<file path="config.mk">
export PLATFORM = ihp-sg13g2
export DESIGN_NAME = firebird7_in_gate1_tessent_ijtag_host_driver
export DESIGN_NICKNAME = d
export VERILOG_FILES = /design/src/rtl/firebird7_in_gate1_tessent_ijtag_host_driver.sv
export SDC_FILE = /design/constraint.sdc
export NUM_CORES = 1
export LEC_CHECK = 0
export ABC_AREA = 1
export ABC_CLOCK_PERIOD_IN_PS = 1500
export BUFFER_PORTS_ARGS = -buffer_cell sg13g2_buf_4
export CAP_MARGIN = 20
export CORE_UTILIZATION = 50
export CTS_CLUSTER_SIZE = 6
export DETAILED_ROUTE_END_ITERATION = 8
export PLACE_DENSITY = 0.73
export REMOVE_ABC_BUFFERS = 1
export SETUP_SLACK_MARGIN = 0.1
export SLEW_MARGIN = 10
export SYNTH_ARGS = -nofsm -noshare
export SYNTH_HDL_FRONTEND = slang
export SYNTH_SLANG_ARGS = --single-unit
</file>
<file path="constraint.sdc">
create_clock -name ijtag_tck -period 1.5 [get_ports ijtag_tck]
set_input_delay 0.15 -clock ijtag_tck [delete_from_list [all_inputs] [get_ports ijtag_tck]]
set_output_delay 0.15 -clock ijtag_tck [all_outputs]
set_load 0.01 [all_outputs]
</file>
<file path="src/rtl/firebird7_in_gate1_tessent_ijtag_host_driver.sv">
// ============================================================================
// firebird7_in_gate1_tessent_ijtag_host_driver
//
// Host-side initiator for a gate1 IJTAG segment network. The block takes one
// scan command, runs optional capture, len shift cycles and optional update on
// the network, and returns the bits shifted out on a response channel.
//
// Timing model:
//   - The FSM advances on posedge ijtag_tck.
//   - The network controls (sel/ce/se/ue/si) are re-registered on negedge
//     ijtag_tck, so they are stable half a cycle before each network posedge.
//   - ijtag_so is sampled on the posedge that ends each shift cycle.
//   - On entry to RESP the block waits one cycle before raising rsp_valid.
//
// Optional feature (compile-time macro IJTAG_DRV_COMPARE_EN):
//   Adds cmd_expect/cmd_mask inputs, latched when the command is accepted, and
//   an rsp_mismatch output that is valid together with rsp_valid.
// ============================================================================
module firebird7_in_gate1_tessent_ijtag_host_driver #(
   parameter int MAX_LEN = 64,
   parameter int LEN_W   = $clog2(MAX_LEN + 1)
) (
   input  logic               ijtag_tck,
   input  logic               ijtag_reset,
   input  logic               cmd_valid,
   output logic               cmd_ready,
   input  logic [LEN_W-1:0]   cmd_len,
   input  logic [MAX_LEN-1:0] cmd_data,
   input  logic               cmd_capture,
   input  logic               cmd_update,
`ifdef IJTAG_DRV_COMPARE_EN
   input  logic [MAX_LEN-1:0] cmd_expect,
   input  logic [MAX_LEN-1:0] cmd_mask,
   output logic               rsp_mismatch,
`endif
   output logic               rsp_valid,
   input  logic               rsp_ready,
   output logic [MAX_LEN-1:0] rsp_data,
   output logic               busy,
   output logic               ijtag_sel,
   output logic               ijtag_ce,
   output logic               ijtag_se,
   output logic               ijtag_ue,
   output logic               ijtag_si,
   input  logic               ijtag_so
);

   localparam int IDX_W = (MAX_LEN > 1) ? $clog2(MAX_LEN) : 1;
   localparam logic [LEN_W-1:0] MAX_LEN_L = LEN_W'(MAX_LEN);
   localparam logic [LEN_W-1:0] LEN_ZERO  = {LEN_W{1'b0}};
   localparam logic [LEN_W-1:0] LEN_ONE   = LEN_W'(1);

   typedef enum logic [2:0] {
      ST_IDLE    = 3'd0,
      ST_CAPTURE = 3'd1,
      ST_SHIFT   = 3'd2,
      ST_UPDATE  = 3'd3,
      ST_RESP    = 3'd4
   } state_t;

   state_t             state_r;
   logic [LEN_W-1:0]   len_r;
   logic [LEN_W-1:0]   cnt_r;
   logic [MAX_LEN-1:0] data_r;
   logic               upd_r;
   logic [MAX_LEN-1:0] rsp_data_r;
   logic               rsp_valid_r;
   logic               cmd_ready_r;
   logic               busy_r;
   logic               sel_r;
   logic               ce_r;
   logic               se_r;
   logic               ue_r;
   logic               si_r;
   logic [LEN_W-1:0]   len_clamp_s;
   logic               accept_s;

   // State that follows the capture phase (or IDLE when capture is skipped).
   function automatic state_t after_capture(input logic [LEN_W-1:0] len, input logic upd);
      state_t nxt;
      if (len != LEN_ZERO) begin
         nxt = ST_SHIFT;
      end else if (upd) begin
         nxt = ST_UPDATE;
      end else begin
         nxt = ST_RESP;
      end
      return nxt;
   endfunction

   // State that follows the last shift cycle.
   function automatic state_t after_shift(input logic upd);
      return upd ? ST_UPDATE : ST_RESP;
   endfunction

   // Over-long commands are clamped to the largest supported scan length.
   assign len_clamp_s = (cmd_len > MAX_LEN_L) ? MAX_LEN_L : cmd_len;
   assign accept_s    = (state_r == ST_IDLE) && cmd_valid && cmd_ready_r;

   // Command sequencer: walks capture/shift/update/response and samples ijtag_so.
   always_ff @(posedge ijtag_tck or negedge ijtag_reset) begin
      if (!ijtag_reset) begin
         state_r     <= ST_IDLE;
         len_r       <= LEN_ZERO;
         cnt_r       <= LEN_ZERO;
         data_r      <= {MAX_LEN{1'b0}};
         upd_r       <= 1'b0;
         rsp_data_r  <= {MAX_LEN{1'b0}};
         rsp_valid_r <= 1'b0;
         cmd_ready_r <= 1'b1;
         busy_r      <= 1'b0;
      end else begin
         case (state_r)
            ST_IDLE: begin
               if (accept_s) begin
                  len_r       <= len_clamp_s;
                  data_r      <= cmd_data;
                  upd_r       <= cmd_update;
                  cnt_r       <= LEN_ZERO;
                  rsp_data_r  <= {MAX_LEN{1'b0}};
                  cmd_ready_r <= 1'b0;
                  busy_r      <= 1'b1;
                  if (cmd_capture) begin
                     state_r <= ST_CAPTURE;
                  end else begin
                     state_r <= after_capture(len_clamp_s, cmd_update);
                  end
               end
            end
            ST_CAPTURE: begin
               state_r <= after_capture(len_r, upd_r);
            end
            ST_SHIFT: begin
               rsp_data_r[cnt_r[IDX_W-1:0]] <= ijtag_so;
               if (cnt_r == (len_r - LEN_ONE)) begin
                  state_r <= after_shift(upd_r);
               end else begin
                  cnt_r <= cnt_r + LEN_ONE;
               end
            end
            ST_UPDATE: begin
               state_r <= ST_RESP;
            end
            ST_RESP: begin
               // One settling cycle, then hold the response until it is taken.
               if (!rsp_valid_r) begin
                  rsp_valid_r <= 1'b1;
               end else if (rsp_ready) begin
                  rsp_valid_r <= 1'b0;
                  state_r     <= ST_IDLE;
                  cmd_ready_r <= 1'b1;
                  busy_r      <= 1'b0;
               end
            end
            default: begin
               state_r     <= ST_IDLE;
               rsp_valid_r <= 1'b0;
               cmd_ready_r <= 1'b1;
               busy_r      <= 1'b0;
            end
         endcase
      end
   end

   // Network controls retimed to the falling edge so they lead each network posedge.
   always_ff @(negedge ijtag_tck or negedge ijtag_reset) begin
      if (!ijtag_reset) begin
         sel_r <= 1'b0;
         ce_r  <= 1'b0;
         se_r  <= 1'b0;
         ue_r  <= 1'b0;
         si_r  <= 1'b0;
      end else begin
         sel_r <= (state_r == ST_CAPTURE) || (state_r == ST_SHIFT) || (state_r == ST_UPDATE);
         ce_r  <= (state_r == ST_CAPTURE);
         se_r  <= (state_r == ST_SHIFT);
         ue_r  <= (state_r == ST_UPDATE);
         si_r  <= (state_r == ST_SHIFT) ? data_r[cnt_r[IDX_W-1:0]] : 1'b0;
      end
   end

`ifdef IJTAG_DRV_COMPARE_EN
   logic [MAX_LEN-1:0] expect_r;
   logic [MAX_LEN-1:0] mask_r;
   logic               mismatch_r;

   // Masked compare of the returned vector, evaluated as the response becomes valid.
   always_ff @(posedge ijtag_tck or negedge ijtag_reset) begin
      if (!ijtag_reset) begin
         expect_r   <= {MAX_LEN{1'b0}};
         mask_r     <= {MAX_LEN{1'b0}};
         mismatch_r <= 1'b0;
      end else if (accept_s) begin
         expect_r   <= cmd_expect;
         mask_r     <= cmd_mask;
         mismatch_r <= 1'b0;
      end else if ((state_r == ST_RESP) && !rsp_valid_r) begin
         mismatch_r <= |((rsp_data_r ^ expect_r) & mask_r);
      end else begin
         mismatch_r <= mismatch_r;
      end
   end

   assign rsp_mismatch = mismatch_r;
`endif

   assign cmd_ready = cmd_ready_r;
   assign rsp_valid = rsp_valid_r;
   assign rsp_data  = rsp_data_r;
   assign busy      = busy_r;
   assign ijtag_sel = sel_r;
   assign ijtag_ce  = ce_r;
   assign ijtag_se  = se_r;
   assign ijtag_ue  = ue_r;
   assign ijtag_si  = si_r;

endmodule

</file>
# Yosys cells after proc, flatten, opt, wreduce, memory -nomap -nowiden
# Cells that the tools add are included.
# classes
n_mux	33
eq_ne	10
n_reduce_logical	16
addsub	2
n_bitwise	1
order_cmp	3
# op_table
cell	n
case mux 64 bit (2 select lines)	1
bitwise mux 64 bit	1
2-to-1 mux 64 bit	1
2-to-1 mux 3 bit	9
2-to-1 mux 7 bit	3
case mux 3 bit (5 select lines)	1
case mux 7 bit (2 select lines)	1
nonzero test 7 bit	2
2-to-1 mux 1 bit	11
inequality test 2 bit, second input constant	5
AND reduction 4 bit	2
adder 7 x 1 -> 7 bit, second input constant	1
== test 7 bit	1
greater-than comparator 7 bit, second input constant	1
less-than comparator 6 x 7 -> 1 bit, second input constant	1
subtractor 7 x 1 -> 7 bit, second input constant	1
binary-select mux 1 bit (select 6 bit)	1
demux 1 bit (select 6 bit)	1
== test 3 x 2 -> 1 bit, second input constant	2
greater-or-equal comparator 6 x 1 -> 1 bit, second input constant	1
case mux 1 bit (3 select lines)	2
AND reduction 2 bit	2
OR reduction 4 bit	1
== test 3 x 1 -> 1 bit, second input constant	1
other kinds (9)	12
# totals
out_inout_bits	72
regBits	154
in_bits	78

# Depth between registers and ports, before layout
# Gate-level depths: netlist of the first run.
# logic_depth
ltp_word	7
depth_mapped	14
ltp_nobuf	14

==> reports/results.ini, run 1 <==
[setup_path]
worstPathMaxFanout=7
max_stage_delay_ps=230
cp_cell_sequence=inv_1 -> nor3_1 -> buf_4 -> buf_1 -> a22oi_1 -> nand4_1 -> nand2_1 -> nand2_2 -> nor2b_1 -> a21oi_1
worst_r2r_endpoint=ijtag_si$_DFF_NN0_
cp.arrival_ps=1450
regToRegSetupSlack_ps=-440
critPathTopFamily=simple AND/OR/NAND/NOR gates
end_kind=flip-flop
crit_type=flip-flop to flip-flop
start_kind=flip-flop
cp.required_ps=1010
reg2reg_depth=10
cp.buffers_inverters=3
cpMaxStageDelayCell=dfrbpq_2
regToRegStartpoint=cnt_r[0]$_DFFE_PN0P_

[sta]
hold_viol_final=0
slew_headroom_pct=88.6
maxSlewViolCount=0
setup_viol=14
drv_fanout=1
fin_setup_tns_ps=-1880
worst_slack_ps=-442
fin_skew_ps=23.3
worst_slew_pin_slew_ps=286
timing.hold.ws_ps=79.0
rsz0062_at_grt=true

[die]
pin_count=150
n_tap_cell=0
core_sq_um=25700
dieHeight_um=197
die-area_sq_um=38900
initial_utilization_pct=51.3
fp.dieW_um=197
fp-row-count=42

[routing]
drc=0
wl_per_cell_um=28.9
vias_per_cell=6.08
via_count=7245
detail-route-antenna-nets=0
firstDrtPassIters=5
routed_wl_um=34400
drt_iter0_drc=616

[finish]
post-route-util_pct=76.5
nets=1265
area_growth_pct=49.2
diodes=0
ff_latch_area_sq_um=7560
multiInputGateArea_sq_um=5120
drive_gt1_share_pct=25.7
final_cells=1192
fillers=981

[hold_path]
holdPathEnd=rsp_valid$_DFFE_PN0N_
hp-class=primary input to flip-flop
whs_path_depth=4
worstHoldStart=rsp_ready

[placed_design]
place.port_buffers=149
pre_cts_ws_ps=-516
gp_congestion=0.557
placed_cells=1032
hpwl_um=24300

[global_routing]
grt_pass1_wl_um=51900
grt_overflow=0
grt_max_degree=17
antenna_found_initial=0
track_usage_pct=11.6
grt_pass1_vias=7294

[outcome]
violations=fanout limit, setup timing
status=finished, violations left

[clocking]
cts_num_sinks=154
cts_tree=done
max-clock-path-buffers=3
root_buffer=buf_8
clkTransAtPathRegs_ps=30
clock_latency_ps=390
cts_htree_levels=5
tritoncts.num_buffers=49

[yosys]
synthDistinctLibCells=26
synthTopCellsByCount=dfrbpq_1 (154), nand2_1 (134), nand3_1 (83)
yosys_most_used_dff=dfrbpq_1
synth.avg_cell_area_sq_um=17.8
ys_ff_latch=154
yosysWarnings=1
synth.yosys.seq_area_share_pct=57.3
synth_area_leaders=dfrbpq_1 (57%), mux2_1 (8.4%), nand2_1 (7.4%), nand3_1 (5.7%), o21ai_1 (5.3%)
synth_top_area_share_pct=57.3
synth_area_sq_um=13200
syn_inst=739
yosys.area.top_type=dfrbpq_1
synth_most_common_cell=dfrbpq_1

[power_and_ir_drop]
p_sw_mw=1.66
seqPwrFrac_pct=52.0
swShare_pct=15.5
power_leakage_nw=580
irDropWorstVdd_v=0.0102
powerDensity_nw_per_um2=542
pwr-share-comb_pct=4.5
pwr-share-clk_pct=43.5
p_int_mw=9.00

[run]
maxCapViolations=0

## cells by family (layout without fill, tap and decap cells)
kind of cell	count (synthesis)	after routing	synth area share (%)
simple gates	325	325	20.8
compound gates	112	112	8.04
flops	154	154	57.3
buf+inv	82	535	4.95
mux	61	61	8.40
xor+xnor	5	5	0.551
## repair_timing
item / CTS / global route
pin swaps: 4 / 13
gates resized for setup: 25 / 52
hold endpoints to repair: 76 / 1
setup buffers: 4 / 22
hold buffers: 73 / 1
endpoints found under the setup margin: 58 / 124
## final cells by class
type	instances	area share, %
Clock buffer	50	7.69
Timing Repair Buffer	434	26.3
Clock inverter	11	0.305
Sequential cell	154	38.4
Inverter	40	1.19
Multi-Input combinational cell	503	26.0
## layer usage
metal / global-route usage, % / wire length, um
Metal5: 0 / 0
Metal4: 0.547 / 1770
Metal3: 17.6 / 14600
Metal2: 29.7 / 18000
## worst register-to-register path, stage by stage (launching register included)
cell and delay, ps:
dfrbpq_2 230, inv_1 50, nor3_1 160, buf_4 180, buf_1 90, a22oi_1 90
nand4_1 80, nand2_1 70, nand2_2 50, nor2b_1 30, a21oi_1 60
## power by group through the flow
| stage | Sequential [mW] | Combinational (mW) | Clock (mW) |
|---|---|---|---|
| finish | 5.54 | 0.482 | 4.63 |
| global route | 5.54 | 0.515 | 4.87 |
| CTS | 5.54 | 0.476 | 4.66 |
| detailed placement | 5.58 | 0.354 | 0.0167 |
| global placement | 5.58 | 0.346 | 0.0167 |
| floorplan | 5.59 | 0.0447 | 0.0167 |
## registers in the layout (all words and copies together) (netlist names)
signal / cells
rsp_valid: 1
cnt_r: 7
state_r: 3
ijtag_ce: 1
cmd_ready: 1
upd_r: 1
rsp_data: 64
ijtag_si: 1
ijtag_se: 1
ijtag_ue: 1
ijtag_sel: 1
busy: 1
len_r: 7
data_r: 64
## how the worst max path moves through the flow
stage                                 startpoint                    to  depth (start not counted)
final                       cnt_r[0]$_DFFE_PN0P_    ijtag_si$_DFF_NN0_                         10
after global routing        cnt_r[0]$_DFFE_PN0P_    ijtag_si$_DFF_NN0_                         10
after CTS                   cnt_r[2]$_DFFE_PN0P_    ijtag_si$_DFF_NN0_                          9
after detailed placement    cnt_r[1]$_DFFE_PN0P_    ijtag_si$_DFF_NN0_                         10
after global placement      cnt_r[1]$_DFFE_PN0P_    ijtag_si$_DFF_NN0_                         10
after floorplan           state_r[1]$_DFFE_PN0P_  len_r[0]$_DFFE_PN0P_                          9
## through the flow
| stage | cell area [sq um] | total power, mW |
|---|---|---|
| finish | 19700 | 10.7 |
| detailed placement | 16400 | 5.95 |
| global route | 19700 | 10.9 |
| CTS | 19300 | 10.7 |
| floorplan | 12700 | 5.65 |
| global placement | 16400 | 5.94 |
## cell usage in the layout, fill, tap and decap left out, types with 17 or more instances in the layout
| cell | count |
|---|---|
| buf_4 | 155 |
| mux2_1 | 61 |
| nor2_1 | 19 |
| nor2b_1 | 32 |
| buf_2 | 26 |
| a22oi_1 | 21 |
| buf_8 | 44 |
| inv_1 | 44 |
| nor2_2 | 17 |
| nand3_1 | 83 |
| dlygate4sd3_1 | 74 |
| nand2_1 | 116 |
| dfrbpq_1 | 148 |
| o21ai_1 | 77 |
| nand2_2 | 25 |
| buf_1 | 169 |
Power figures use the tool's default switching activity.
==> run 2, diff against run 1 <==
--- a/config.mk
+++ b/config.mk
@@ -9,10 +9,10 @@
 export ABC_CLOCK_PERIOD_IN_PS = 1500
 export BUFFER_PORTS_ARGS = -buffer_cell sg13g2_buf_4
 export CAP_MARGIN = 20
-export CORE_UTILIZATION = 50
+export CORE_UTILIZATION = 56
 export CTS_CLUSTER_SIZE = 6
 export DETAILED_ROUTE_END_ITERATION = 8
-export PLACE_DENSITY = 0.73
+export PLACE_DENSITY = 0.81
 export REMOVE_ABC_BUFFERS = 1
 export SETUP_SLACK_MARGIN = 0.1
 export SLEW_MARGIN = 10
==> constraint.sdc (replaced) <==
create_clock -name ijtag_tck -period 1.5 [get_ports ijtag_tck]
set_input_delay 0.15 -clock ijtag_tck [delete_from_list [all_inputs] [get_ports ijtag_tck]]
set_output_delay 0.15 -clock ijtag_tck [all_outputs]
set_load 0.005 [all_outputs]
==> run 2 against run 1 <==
  * The flow still finishes with violations (fanout limit, setup timing)
  * Total power up 0.41%
  * Critical path depth down 1
  * Cell count about the same
  * Worst setup slack worse by 120 ps
  * Design area up 0.13%
  * Critical path type unchanged
  * Critical endpoint unchanged
==> reports/results.ini, run 2 (synthesis results as in run 1) <==
[outcome]
status=finished, violations left
violations=fanout limit, setup timing

[power_and_ir_drop]
pwr-share-clk_pct=43.8
irDropWorstVdd_v=0.00921
p_int_mw=9.00
pwr-share-comb_pct=4.4
power_leakage_nw=435
seqPwrFrac_pct=51.8
p_sw_mw=1.70
powerDensity_nw_per_um2=544
swShare_pct=15.9

[hold_path]
whs_path_depth=3
hp-class=primary input to flip-flop
worstHoldStart=cmd_len[6]
holdPathEnd=len_r[6]$_DFFE_PN0P_

[sta]
rsz0062_at_grt=true
fin_skew_ps=50.4
timing.hold.ws_ps=3.71
worst_slew_pin_slew_ps=258
slew_headroom_pct=89.7
fin_setup_tns_ps=-826
maxSlewViolCount=0
setup_viol=6
hold_viol_final=0
worst_slack_ps=-564
drv_fanout=1

[setup_path]
reg2reg_depth=9
start_kind=flip-flop
path_depth=9
max_stage_delay_ps=230
cp.required_ps=1040
regToRegStartpoint=cnt_r[1]$_DFFE_PN0P_
cp.buffers_inverters=2
cp.arrival_ps=1600
worst_r2r_endpoint=ijtag_si$_DFF_NN0_
cp_cell_sequence=nand3_1 -> buf_1 -> inv_2 -> a22oi_1 -> nand3_1 -> o21ai_1 -> nand2_1 -> nor2_1 -> a21oi_1
regToRegSetupSlack_ps=-560
critPathTopFamily=simple AND/OR/NAND/NOR gates
worstPathMaxFanout=7
cpMaxStageDelayCell=dfrbpq_2
end_kind=flip-flop
crit_type=flip-flop to flip-flop
crit_top_cell=nand3_1

[clocking]
root_buffer=buf_8
clkTransAtPathRegs_ps=40
tritoncts.num_buffers=49
clock_latency_ps=400
cts_htree_levels=5
max-clock-path-buffers=3
cts_tree=done
cts_num_sinks=154

[global_routing]
grt_max_degree=17
track_usage_pct=13.7
grt_pass1_vias=7410
grt_pass1_wl_um=55900
grt_overflow=0
antenna_found_initial=0

[die]
dieHeight_um=188
pin_count=150
initial_utilization_pct=57.1
die-area_sq_um=35500
fp.dieW_um=188
core_sq_um=23100
n_tap_cell=0
fp-row-count=40

[finish]
fillers=663
area_growth_pct=49.4
final_common_cell=buf_1
mostFrequentLayoutCells=buf_1 (167), buf_4 (154), dfrbpq_1 (147)
post-route-util_pct=85.3
drive_gt1_share_pct=26.3
nets=1266
diodes=0

[routing]
detail-route-antenna-nets=0
wl_per_cell_um=32.6
drc=0
via_count=7797
routed_wl_um=38800
drt_iter0_drc=717
vias_per_cell=6.54
firstDrtPassIters=5

[placed_design]
gp_congestion=0.576
place.port_buffers=149
hpwl_um=23300

[run]
maxCapViolations=0

## run 2: worst min-delay path: stages
cell,delay [ps]
buf_4,70
nor2_2,60
a21oi_1,40
## run 2: power groups by stage
stage / combinational, mW / sequential (mW) / clock, mW
finish: 0.474 / 5.54 / 4.68
global route: 0.504 / 5.54 / 4.89
detailed placement: 0.340 / 5.58 / 0.0167
CTS: 0.462 / 5.54 / 4.62
floorplan: 0.0449 / 5.57 / 0.0167
global placement: 0.327 / 5.58 / 0.0167
## run 2: cell type report
cell class	count	area, sq um	area share (%)
clock buffers	50	1510	7.68
clock inverters	11	59.9	0.304
inverters	40	247	1.25
multi-input cells	503	5120	26.0
flip-flops and latches	154	7560	38.4
repair buffers	435	5180	26.3
## run 2: layer usage
| metal | track usage [%] | vias up | routed length (um) |
|---|---|---|---|
| Metal4 | 2.03 | 7 | 4410 |
| Metal3 | 19.1 | 568 | 15100 |
| Metal1 | - | 3552 | - |
| Metal5 | 0 | - | 14 |
| Metal2 | 36.1 | 3670 | 19300 |
## run 2: how the worst max path moves through the flow
| stage | from | end | slack [ps] |
|---|---|---|---|
| 3_3_place_gp | cnt_r[0]$_DFFE_PN0P_ | ijtag_si$_DFF_NN0_ | -410 |
| 6_report | cnt_r[1]$_DFFE_PN0P_ | ijtag_si$_DFF_NN0_ | -560 |
| 2_1_floorplan | state_r[1]$_DFFE_PN0P_ | len_r[0]$_DFFE_PN0P_ | -3480 |
| 4_1_cts | cnt_r[0]$_DFFE_PN0P_ | ijtag_si$_DFF_NN0_ | -350 |
| 5_1_grt | cnt_r[0]$_DFFE_PN0P_ | ijtag_si$_DFF_NN0_ | -590 |
| 3_5_place_dp | cnt_r[2]$_DFFE_PN0P_ | ijtag_si$_DFF_NN0_ | -460 |
## run 2: repair_timing
item,4_1_cts,5_1_grt
gates resized for setup,25,47
pin swaps,12,27
hold endpoints to repair,73,1
hold buffers,71,1
setup endpoints to repair,46,126
cloned,0,0
setup buffers,15,24
## run 2: through the flow
| step | setup WS (ps) | total power, mW | instance area (sq um) | instances |
|---|---|---|---|---|
| 5_1_grt | -593 | 10.9 | 19700 | 1193 |
| 4_1_cts | -349 | 10.6 | 19300 | 1168 |
| 2_1_floorplan | -3480 | 5.63 | 12700 | 698 |
| 3_3_place_gp | -414 | 5.92 | 16300 | 1022 |
| 3_5_place_dp | -456 | 5.94 | 16300 | 1022 |
| 6_report | -564 | 10.7 | 19700 | 1193 |
